File: src/rtl/data_mem_ctrl_pkg.sv
// Shared definitions for the data-memory controller: access sizes, extension
// modes and controller state encodings.
package data_mem_ctrl_pkg;

    localparam logic [1:0] MEM_SIZE_WORD = 2'b00;
    localparam logic [1:0] MEM_SIZE_HALF = 2'b01;
    localparam logic [1:0] MEM_SIZE_BYTE = 2'b10;

    localparam logic MEM_EXT_SIGN = 1'b0;
    localparam logic MEM_EXT_ZERO = 1'b1;

    typedef enum logic [1:0] {
        DMC_IDLE  = 2'b00,
        DMC_RWAIT = 2'b01,
        DMC_RESP  = 2'b10
    } dmc_state_e;

endpackage

File: src/rtl/data_mem_ctrl_load_formatter.sv
// Load result formatter: picks the addressed byte/half lane out of an SRAM
// word and sign- or zero-extends it to 32 bits.
module load_formatter
    import data_mem_ctrl_pkg::*;
(
    input  logic [31:0] word,
    input  logic [1:0]  size,
    input  logic [1:0]  offset,
    input  logic        ext,
    output logic [31:0] result
);

    logic [7:0]  byte_s;
    logic [15:0] half_s;

    // Lane selection and extension
    always_comb begin
        byte_s = word[{offset, 3'b000} +: 8];
        if (offset[1]) begin
            half_s = word[31:16];
        end else begin
            half_s = word[15:0];
        end
        case (size)
            MEM_SIZE_BYTE: begin
                if (ext == MEM_EXT_ZERO) begin
                    result = {24'h000000, byte_s};
                end else begin
                    result = {{24{byte_s[7]}}, byte_s};
                end
            end
            MEM_SIZE_HALF: begin
                if (ext == MEM_EXT_ZERO) begin
                    result = {16'h0000, half_s};
                end else begin
                    result = {{16{half_s[15]}}, half_s};
                end
            end
            MEM_SIZE_WORD: result = word;
            default:       result = word;
        endcase
    end

endmodule

File: src/rtl/data_mem_ctrl.sv
// CPU data-memory responder: turns held load/store requests into byte-lane
// SRAM accesses and returns a registered one-cycle ready pulse.
module data_mem_ctrl
    import data_mem_ctrl_pkg::*;
#(
    parameter int ADDR_WIDTH = 12,
    parameter int RD_LATENCY = 1
) (
    input  logic                  clk,
    input  logic                  rst_n,
    input  logic                  memRead,
    input  logic                  memWrite,
    input  logic [1:0]            memDataSize,
    input  logic                  memBitExt,
    input  logic [31:0]           addr,
    input  logic [31:0]           wdata,
    output logic [31:0]           rdata,
    output logic                  ready,
    output logic                  err,
    output logic                  mem_en,
    output logic [3:0]            mem_we,
    output logic [ADDR_WIDTH-1:0] mem_addr,
    output logic [31:0]           mem_wdata,
    input  logic [31:0]           mem_rdata
);

    localparam logic [1:0] LAT_INIT = 2'(RD_LATENCY);

    dmc_state_e  state_r, state_nxt_s;
    logic [1:0]  cnt_r;
    logic [1:0]  size_r;
    logic        ext_r;
    logic [1:0]  off_r;
    logic [31:0] rdata_r;
    logic        ready_r;
    logic        err_r;

    logic        req_s, bad_s;
    logic        en_s, latch_s, capture_s, ready_nxt_s, err_nxt_s;
    logic [3:0]  we_s, lane_we_s;
    logic [31:0] fmt_s;
    logic        unused_addr_s;

    assign rdata         = rdata_r;
    assign ready         = ready_r;
    assign err           = err_r;
    assign mem_addr      = addr[ADDR_WIDTH+1:2];
    assign unused_addr_s = ^{addr[31:ADDR_WIDTH+2]};
    // Gated by rst_n so a request held through reset never reaches the SRAM
    assign mem_en        = en_s & rst_n;
    assign mem_we        = we_s & {4{rst_n}};

    // Store lane enables and lane-replicated store data
    always_comb begin
        case (memDataSize)
            MEM_SIZE_BYTE: begin
                lane_we_s = 4'b0001 << addr[1:0];
                mem_wdata = {4{wdata[7:0]}};
            end
            MEM_SIZE_HALF: begin
                if (addr[1]) begin
                    lane_we_s = 4'b1100;
                end else begin
                    lane_we_s = 4'b0011;
                end
                mem_wdata = {2{wdata[15:0]}};
            end
            MEM_SIZE_WORD: begin
                lane_we_s = 4'b1111;
                mem_wdata = wdata;
            end
            default: begin
                lane_we_s = 4'b0000;
                mem_wdata = wdata;
            end
        endcase
    end

    // Request legality check
    always_comb begin
        req_s = memRead | memWrite;
        bad_s = (memRead & memWrite)
              | (memDataSize == 2'b11)
              | ((memDataSize == MEM_SIZE_WORD) & (addr[1:0] != 2'b00))
              | ((memDataSize == MEM_SIZE_HALF) & addr[0]);
    end

    // Next-state and issue decode
    always_comb begin
        state_nxt_s = state_r;
        en_s        = 1'b0;
        we_s        = 4'b0000;
        latch_s     = 1'b0;
        capture_s   = 1'b0;
        ready_nxt_s = 1'b0;
        err_nxt_s   = 1'b0;
        case (state_r)
            DMC_IDLE: begin
                if (req_s) begin
                    if (bad_s) begin
                        state_nxt_s = DMC_RESP;
                        ready_nxt_s = 1'b1;
                        err_nxt_s   = 1'b1;
                    end else if (memWrite) begin
                        en_s        = 1'b1;
                        we_s        = lane_we_s;
                        state_nxt_s = DMC_RESP;
                        ready_nxt_s = 1'b1;
                    end else begin
                        en_s        = 1'b1;
                        latch_s     = 1'b1;
                        state_nxt_s = DMC_RWAIT;
                    end
                end else begin
                    state_nxt_s = DMC_IDLE;
                end
            end
            DMC_RWAIT: begin
                if (cnt_r == 2'd1) begin
                    capture_s   = 1'b1;
                    ready_nxt_s = 1'b1;
                    state_nxt_s = DMC_RESP;
                end else begin
                    state_nxt_s = DMC_RWAIT;
                end
            end
            DMC_RESP: state_nxt_s = DMC_IDLE;
            default:  state_nxt_s = DMC_IDLE;
        endcase
    end

    load_formatter u_fmt (
        .word   (mem_rdata),
        .size   (size_r),
        .offset (off_r),
        .ext    (ext_r),
        .result (fmt_s)
    );

    // State, load context and registered response
    always_ff @(posedge clk or negedge rst_n) begin
        if (!rst_n) begin
            state_r <= DMC_IDLE;
            cnt_r   <= 2'd0;
            size_r  <= 2'b00;
            ext_r   <= 1'b0;
            off_r   <= 2'b00;
            rdata_r <= 32'h0000_0000;
            ready_r <= 1'b0;
            err_r   <= 1'b0;
        end else begin
            state_r <= state_nxt_s;
            ready_r <= ready_nxt_s;
            err_r   <= err_nxt_s;
            if (latch_s) begin
                size_r <= memDataSize;
                ext_r  <= memBitExt;
                off_r  <= addr[1:0];
                cnt_r  <= LAT_INIT;
            end else if (state_r == DMC_RWAIT) begin
                cnt_r <= cnt_r - 2'd1;
            end
            if (capture_s) begin
                rdata_r <= fmt_s;
            end
        end
    end

endmodule
File: config.mk
export PLATFORM = asap7
export DESIGN_NAME = data_mem_ctrl
export DESIGN_NICKNAME = d
export VERILOG_FILES = /design/src/rtl/data_mem_ctrl_pkg.sv /design/src/rtl/data_mem_ctrl_load_formatter.sv /design/src/rtl/data_mem_ctrl.sv
export SDC_FILE = /design/constraint.sdc
export NUM_CORES = 1
export LEC_CHECK = 0
export ABC_AREA = 1
export BUFFER_PORTS_ARGS = -buffer_cell BUFx2_ASAP7_75t_R
export CORE_MARGIN = 2
export CORE_UTILIZATION = 49
export CORNER = BC
export DETAILED_ROUTE_END_ITERATION = 6
export PLACE_DENSITY_LB_ADDON = 0.1
export SLEW_MARGIN = 30
export SYNTH_ARGS = -nofsm -noshare
export SYNTH_HDL_FRONTEND = slang
export SYNTH_SLANG_ARGS = --single-unit
File: constraint.sdc
# times in ps, capacitances in fF
create_clock -name clk -period 240 [get_ports clk]
set_clock_uncertainty 20 [all_clocks]
set_input_delay 48 -clock clk [delete_from_list [all_inputs] [get_ports clk]]
set_output_delay 48 -clock clk [all_outputs]
set_load 0.5 [all_outputs]
Word-level counts from Yosys, hierarchy flattened
Cells that the tools add are included.
{"block": "totals", "ff_bits": 43, "latch_bits": 0, "mem_bits_rw": 0, "mem_bits_ro": 0, "inputBits": 103, "out_inout_bits": 83, "elab_cells": 65, "memories": 0}
{"block": "op_classes", "addsub": 1, "mul": 0, "div_mod_pow": 0, "magnitude_cmp": 0, "eq_ne": 7, "shift": 2, "n_mux": 34, "bitwise_logic": 9, "n_reduce_logical": 4}
{"cell": "one-hot mux 32 bit (2 select lines)", "count": 2}
{"cell": "2-to-1 mux 32 bit", "count": 2}
{"cell": "indexed part select 32 x 6 -> 8 bit", "count": 1}
{"cell": "2-to-1 mux 4 bit", "count": 5}
{"cell": "2-to-1 mux 16 bit", "count": 1}
{"cell": "2-to-1 mux 1 bit", "count": 15}
{"cell": "2-to-1 mux 2 bit", "count": 6}
{"cell": "one-hot mux 4 bit (3 select lines)", "count": 1}
{"cell": "equality test 2 x 1 -> 1 bit (second input constant)", "count": 4}
{"cell": "equality test 2 bit (second input constant)", "count": 3}
{"cell": "bitwise AND 1 bit", "count": 4}
{"cell": "bitwise AND 4 bit", "count": 1}
{"cell": "zero test 2 bit", "count": 2}
{"cell": "bitwise OR 1 bit", "count": 4}
{"cell": "one-hot mux 2 bit (2 select lines)", "count": 1}
{"cell": "nonzero test 2 bit", "count": 2}
{"cell": "<< shifter 1 x 2 -> 4 bit (first input constant)", "count": 1}
{"cell": "one-hot mux 1 bit (2 select lines)", "count": 1}
{"cell": "subtractor 2 x 1 -> 2 bit (second input constant)", "count": 1}

Logic depth before layout (Yosys ltp)
Gate-level depths: netlist of run 1.
{"block": "logic_depth", "depth_word": 8, "mapped_depth": 9}

Modules after synthesis
From an unflattened synthesis of run 1, not the netlist that was laid out.
{"block": "hier_totals", "hier_cells": 434, "hier_area_um2": 52.969}
{"mod": "data_mem_ctrl", "instances": 1, "cells_each": 290, "area_per_inst_um2": 38.098, "seq_area_each_um2": 15.921}
{"mod": "load_formatter", "instances": 1, "cells_each": 144, "area_per_inst_um2": 14.872, "seq_area_each_um2": 0.000}

Least setup slack after synthesis of run 1
OpenSTA, ideal clock, no wires.
{"block": "synth_path", "path_kind": "input port to output port", "start": "in memDataSize[0]", "end": "out mem_wdata[16]", "arrival_ps": 150.3, "t_required_ps": 172.0, "setup_slack_ps": 21.7, "path_stages": 5, "cell_sequence": "BUFx6f NAND2x1 AND2x2 INVx1 AO21x1"}
{"block": "synth_between", "elab_chain_len": 2}
{"item": "start, declared", "line_no": "data_mem_ctrl.sv:13", "text": "input logic [1:0] memDataSize,"}
{"item": "equality test 2 x 1 -> 1 bit / equality test 2 bit (equally long branches)", "line_no": "data_mem_ctrl.sv:55", "text": "case (memDataSize)"}
{"item": "one-hot mux 32 bit (2 select lines) (*)", "line_no": "data_mem_ctrl.sv:55"}
{"item": "end, declared", "line_no": "data_mem_ctrl.sv:23", "text": "output logic [31:0] mem_wdata,"}
Every way passes the cells marked *; elsewhere a longest branch is shown, timed or not.

Worst setup path in the final report of run 1
{"block": "layout_path", "start": "reg state_r[0]", "end": "out mem_we[2]"}
{"block": "layout_between", "elab_chain_len": 3}
{"item": "start, declared", "line_no": "data_mem_ctrl.sv:29", "text": "dmc_state_e state_r, state_nxt_s;"}
{"item": "start signal, assigned", "line_no": "data_mem_ctrl.sv:152", "text": "state_r <= state_nxt_s;"}
{"item": "zero test 2 bit", "line_no": "data_mem_ctrl.sv:97", "text": "case (state_r)"}
{"item": "2-to-1 mux 4 bit", "line_no": "data_mem_ctrl.sv:97"}
{"item": "bitwise AND 4 bit", "line_no": "data_mem_ctrl.sv:51", "text": "assign mem_we = we_s & {4{rst_n}};"}
{"item": "end, declared", "line_no": "data_mem_ctrl.sv:21", "text": "output logic [3:0] mem_we,"}
No other way between the ends.

==> results of run 1 <==
## state kept, by name, summed over array words and instances (netlist names)
name and cells:
state_r 1, ext_r 1, size_r 2, err 1
off_r 2, ready 1, rdata 32, cnt_r 2
## power groups by stage
stage	logic, W	clock network, W	registers (W)
after floorplan	0.000815	0	0.000544
after global placement	0.00104	0	0.000562
after detailed placement	0.00105	0	0.000565
after CTS	0.00106	0.000139	0.000555
after global routing	0.00113	0.000146	0.000560
final	0.00107	0.000136	0.000551
## critical path, stage by stage (launching register included)
cell	delay (ps)
DFFASRHQNx1	50
NAND2x1	10
OR4x2	38
AOI211x1	13
BUFx2	17
## logic make-up (layout without fill, tap and decap cells)
kind of cell    after synthesis  after routing  synth area share (%)
flops                        42             42                  32.6
simple gates                139            139                  26.3
buf+inv                     100            250                  12.2
compound gates              122            122                  28.1
other cells                   1             42                0.0896
xor+xnor                      2              2                 0.657
## metrics by stage
step / power (W) / utilization [%] / hold slack (ps)
after floorplan: 0.00136 / - / 11.1
after global placement: 0.00160 / 64.0 / 24.9
after detailed placement: 0.00161 / 64.0 / 26.3
after CTS: 0.00176 / 65.9 / 0.0594
after global routing: 0.00183 / 66.6 / 0.151
final: 0.00176 / 66.6 / 1.71
## cells in the final DEF, fill, tap and decap left out, drive strengths merged
master / netlist / routed
AND2: 55 / 55
AO221: 8 / 8
TIEHI: 1 / 42
AND3: 16 / 16
DFFASRHQN: 42 / 42
AO21: 33 / 33
OA21: 6 / 6
NOR2: 28 / 28
XOR2: 2 / 2
INV: 60 / 63
NAND2: 33 / 33
BUF: 40 / 187
AOI221: 2 / 2
NOR3: 5 / 5
AOI211: 2 / 2
AOI22: 1 / 1
OAI21: 17 / 17
OR4: 2 / 2
AOI21: 53 / 53
## routing by layer
metal	vias to the layer above	part of all wire (%)
M6	0	0
M4	112	13
M7	-	0
M3	288	46
M1	1624	-
M2	2108	32
M5	2	8.7
## area by class of cell
cell class	count	area, µm²
clock buffers	5	0.365
well taps	72	2.10
multi-input cells	263	26.9
flip-flops and latches	42	15.9
repair buffers	182	13.8
clock inverters	3	0.248
fillers	566	32.0
tie cells	42	1.84
inverters	60	2.78
## worst max path at each step
stage	from	to	slack [ps]	cells past startpoint
after floorplan	memDataSize[0]	mem_wdata[16]	22	5
after global placement	memDataSize[1]	mem_wdata[22]	7	7
after detailed placement	memDataSize[1]	mem_wdata[16]	3	7
after CTS	state_r[0]	mem_we[2]	2	4
after global routing	state_r[0]	mem_we[2]	-7	4
final	state_r[0]	mem_we[2]	2	4
## what timing repair did
item	CTS	global route
pin swaps	1	0
resized for setup	1	5
endpoints found under the hold margin	14	5
hold buffers	14	5
setup buffers	2	2
gates cloned	0	0
endpoints found under the setup margin	4	15
==> impl_results.md, run 1 <==
* Mapped Cells at approximately 400
* Final worst-path cycle share at 99.1%
* First-pass GRT wire length at 2.05 mm
* Most common cell in the synthesized netlist: AND2x2
* Pint at around 0.001 W
* Final Wtd Congestion at 0.558
* Clock buffer depth at 2
* Initial DRC Count at 95
* Reg2reg path depth at 8
* Syn Area/Cell at approximately 0.12 µm²
* FF-to-FF setup slack at approximately 16 ps
* Layout area overhead at 31.0%
* Max cap viols at 0
* HP Class: in2reg
* Fin area at 64.0 µm²
* CP max FO at 4
* Clk pwr share at 7.7%
* Hold Path End: rdata[15]
* Routed WL per cell at 1.97 µm
* CTS tree: built
* Post-route antenna net violation count at 0
* Pwr dens at around 27000 nW/µm²
* Placement Rows at 36
* Reg2reg start: off_r[1]
* Vias post-DR at 4134
* Main flop type after synthesis: DFFASRHQNx1
* Final setup fails at 0
* Die H at between 10 and 15 µm
* Register area share after synthesis at approximately a third
* Hold Path Origin: mem_rdata[15]
* Placed cells at about 640
* Core ar. at 96.1 µm²
* Top Usage Layer GRT: M2
* Switching part of the total at roughly 43%
* Slew Limit Headroom at 69.5%
* Ant diodes at 0
* I/O Buffers at 143
* Largest net degree at the start of global routing at 43
* Status: completed
* Leak at 34.0 nW
* Via-to-Cell Ratio at 6.18
* IR drop worst, VDD at just under 10 mV
* H-tree Lvls at 2
* Wire length on M3 at about 600 µm
* Area share of the largest cell type after synthesis at 32.6%
* Share of power burned in registers at 31.4%
* CTS root buf: BUFx2
* Post-DP HPWL at 1.08 mm
* Tmin final at 238 ps
* Synth top area cells: DFFASRHQNx1 (33%), AOI21x1 (13%), AND2x2 (9.9%), AO21x1 (5.9%), BUFx2 (5.2%)
* Slew Viols, Final at 0
* Non-Filler Instances at 669
* WL M2 at 427 µm
* Fmax at 4200 MHz
* Fin worst setup slack at 2.17 ps
* Placed cell area at 61.5 µm²
* CP arrival at 170 ps
* Seq cells post-synth at 42
* DR pass1 iterations at 4
* Share of cells above drive strength 1 at 44.7%
* Final Hold Viols at 0
* Worst Path Required at 172 ps
* Worst-Margin Slew at slightly below 100 ps
* Num CTS Buffers at 5
* Hold path depth at 3
* CP Launch Type: flip-flop
* Setup TNS at 0 ps
* GRT Overall Usage at ~8.1%
* Die area at 196 µm²
* CP Capture Type: primary output
* Synth Warn # at 1
* RR Endpoint: rdata[21]
* Gate power share at between 60% and 70%
* Clock Latency Late Sink at about 42 ps
* M3 global-route usage at between 10% and 20%
* Wire length on M4 at 175 µm
* Setup WS pre-CTS at 3.48 ps
* Remaining global-route overflow at 0
* Die W at 14.0 µm
* Post-synth top cells: AND2x2 (55), INVx1 (54), AOI21x1 (53)
* # DRC at 0
* Vias in the first global route at 4029
* # nets final at 699
* RSZ-0062 raised after global routing: yes
* Worst-path clk slew at about 32 ps
* M4 usage in global routing at 4.79%
* Initial Util at approximately half
* CTS sink cnt at 42
* Final wirelength at 1.32 mm
* Critical path class: reg2out
* M2 Usage GRT at between 15 and 20%
* Sw power at 0.000759 W
* Most area-hungry cell type in the Yosys netlist: DFFASRHQNx1
* Cell area after synthesis at 48.8 µm²
* Post-synthesis async set-or-reset flop share at 100%
* # IOs at 186
* Synth unique cells at 25
(Power assumes the default switching activity.)
==> run 2: changes to the inputs <==
- CELL_PAD_IN_SITES_DETAIL_PLACEMENT: unset -> 0
- CELL_PAD_IN_SITES_GLOBAL_PLACEMENT: unset -> 1
- CORE_UTILIZATION: 49 -> 36
==> run 2 against run 1 <==
First-iteration DRC count decreased by 17%. Core utilization decreased by 18 points. Setup slack improved by 2.3 ps. Hold slack improved by 0.52 ps. Total power increased by 0.15%. Design area increased by 0.14%. Sequential power about the same. Critical path type unchanged. Critical endpoint unchanged.
==> impl_results.md, run 2 (same netlist as run 1, synthesis figures left out) <==
* Initial Util at 37.3%
* # nets final at 695
* Worst setup path start: ready
* Wire length on M4 at 132 µm
* CTS root buf: BUFx4
* Num CTS Buffers at 5
* Final Hold Viols at 0
* Final setup fails at 0
* Worst-path clk slew at 18 ps
* Total power at ~0.0018 W
* Die area at 245 µm²
* Ant diodes at 0
* Sw power at 0.000744 W
* I/O Buffers at 143
* Hold Path Origin: addr[0]
* Worst Path Required at approximately 170 ps
* # DRC at 0
* Pint at 0.00101 W
* Placement Rows at 42
* Via-to-Cell Ratio at roughly 6.0
* Final worst-path cycle share at roughly 100%
* CTS tree: built
* First-pass GRT wire length at 2.09 mm
* Share of power burned in registers at a little under a third
* Slew Viols, Final at 0
* IR drop worst, VDD at about 6.6 mV
* Finished Core Util at 48.9%
* # IOs at 186
* CP max FO at 4
* Clock buffer depth at 2
* Commonest non-fill, non-tap cell in the layout: BUFx2
* CP Capture Type: primary output
* CTS sink cnt at 42
* Slew Limit Headroom at 68.7%
* H-tree Lvls at 2
* Largest net degree at the start of global routing at 43
* Remaining global-route overflow at 0
* Final Wtd Congestion at 0.549
* Vias post-DR at 4084
* Fmax at 4250 MHz
* Clk pwr share at under 10%
* Status: completed
* Tmin final at around 240 ps
* DR pass1 iterations at 3
* Pwr dens at roughly 27000 nW/µm²
* Critical path class: reg2out
* Share of cells above drive strength 1 at roughly 44%
* Vias in the first global route at 3970
* Core ar. at approximately 130 µm²
* Initial DRC Count at 79
* Reg2reg start: off_r[1]
* Die H at 15.6 µm
* Routed WL per cell at ~2 µm
* Max cap viols at 0
* Gate power share at 60.2%
* HP Class: in2reg
* Post-DP HPWL at 1.13 mm
* Die W at between 15 and 20 µm
* Wire length on M3 at 634 µm
* Final wirelength at 1.36 mm
* CP Launch Type: flip-flop
* GRT Overall Usage at 6.73%
* Most frequent cells in the layout: BUFx2 (159), AND2x2 (55), AOI21x1 (53), INVx1 (52)
* Clock Latency Late Sink at between 40 and 50 ps
* Switching part of the total at 42.3%
* Fill cells at 790
* Leak at 33.8 nW
* RSZ-0062 raised after global routing: yes
* CP arrival at 167 ps
* Layout area overhead at 31.2%
* Worst-Margin Slew at 100 ps
* WL M2 at 467 µm
* Post-route antenna net violation count at 0
* Number of flip-flops under the largest register name at 32
## run 2: changes by cell type in the layout (fill, tap and decap cells not counted), sizes merged
cell	previous run	this run
INV	63	61
BUF	187	185
## run 2: repair_timing
action                                 in CTS  in global routing
endpoints found under the hold margin      15                  1
resized for setup                           2                  3
setup endpoints to repair                  12                 16
hold buffers                               15                  1
pin swaps                                   1                  1
setup buffers                               1                  1
## run 2: worst max-delay path: stages, from the launching register on
cell,delay (ps)
DFFASRHQNx1,46
NAND2x1,10
OR4x2,38
AOI211x1,14
BUFx3,15
## run 2: path summary, 6_finish.rpt
check	end	slack [ps]	cells past startpoint
max	mem_we[2]	5	4
min	off_r[0]	2	3
max reg2reg	rdata[27]	20	8
min reg2reg	off_r[0]	25	1
max in group asynchronous	rdata[26]	164	2
min in group asynchronous	rdata[17]	9	2
## run 2: layer usage
layer	share of wire [%]	vias to the layer above	global-route usage [%]
M7	0	-	0
M6	0	0	0
M5	9.0	0	3.67
M4	9.7	114	3.44
M3	47	238	13.1
M2	34	2116	12.9
M1	-	1616	-
## run 2: area by class of cell
cell class / instances / area [µm²] / share of cell area (%)
multi-input combinational: 263 / 26.9 / 42.0
sequential: 42 / 15.9 / 24.8
timing repair buffer: 178 / 13.5 / 21.0
inverter: 60 / 2.78 / 4.34
tap: 84 / 2.45 / 3.82
tie: 42 / 1.84 / 2.87
clock buffer: 7 / 0.656 / 1.02
clock inverter: 1 / 0.0729 / 0.114
## run 2: metrics by stage
| step | setup WS, ps | instances | hold WS, ps | TNS, ps | instance area, µm² |
|---|---|---|---|---|---|
| after floorplan | 21.7 | 447 | 11.1 | 0 | 50.6 |
| after global placement | -1.23 | 651 | 24.9 | -6.65 | 62.0 |
| after detailed placement | -3.90 | 651 | 25.3 | -21.3 | 62.0 |
| after CTS | 1.43 | 675 | 0.304 | 0 | 63.9 |
| after global routing | -3.75 | 677 | 0.120 | -3.75 | 64.1 |
| final | 4.51 | 677 | 2.23 | 0 | 64.1 |
## run 2: power by group through the flow
stage                     sequential, W  clock (W)  combinational [W]
after floorplan                0.000544          0           0.000815
final                          0.000548   0.000152            0.00106
after detailed placement       0.000559          0            0.00106
after global routing           0.000558   0.000163            0.00112
after global placement         0.000557          0            0.00106
after CTS                      0.000550   0.000156            0.00107
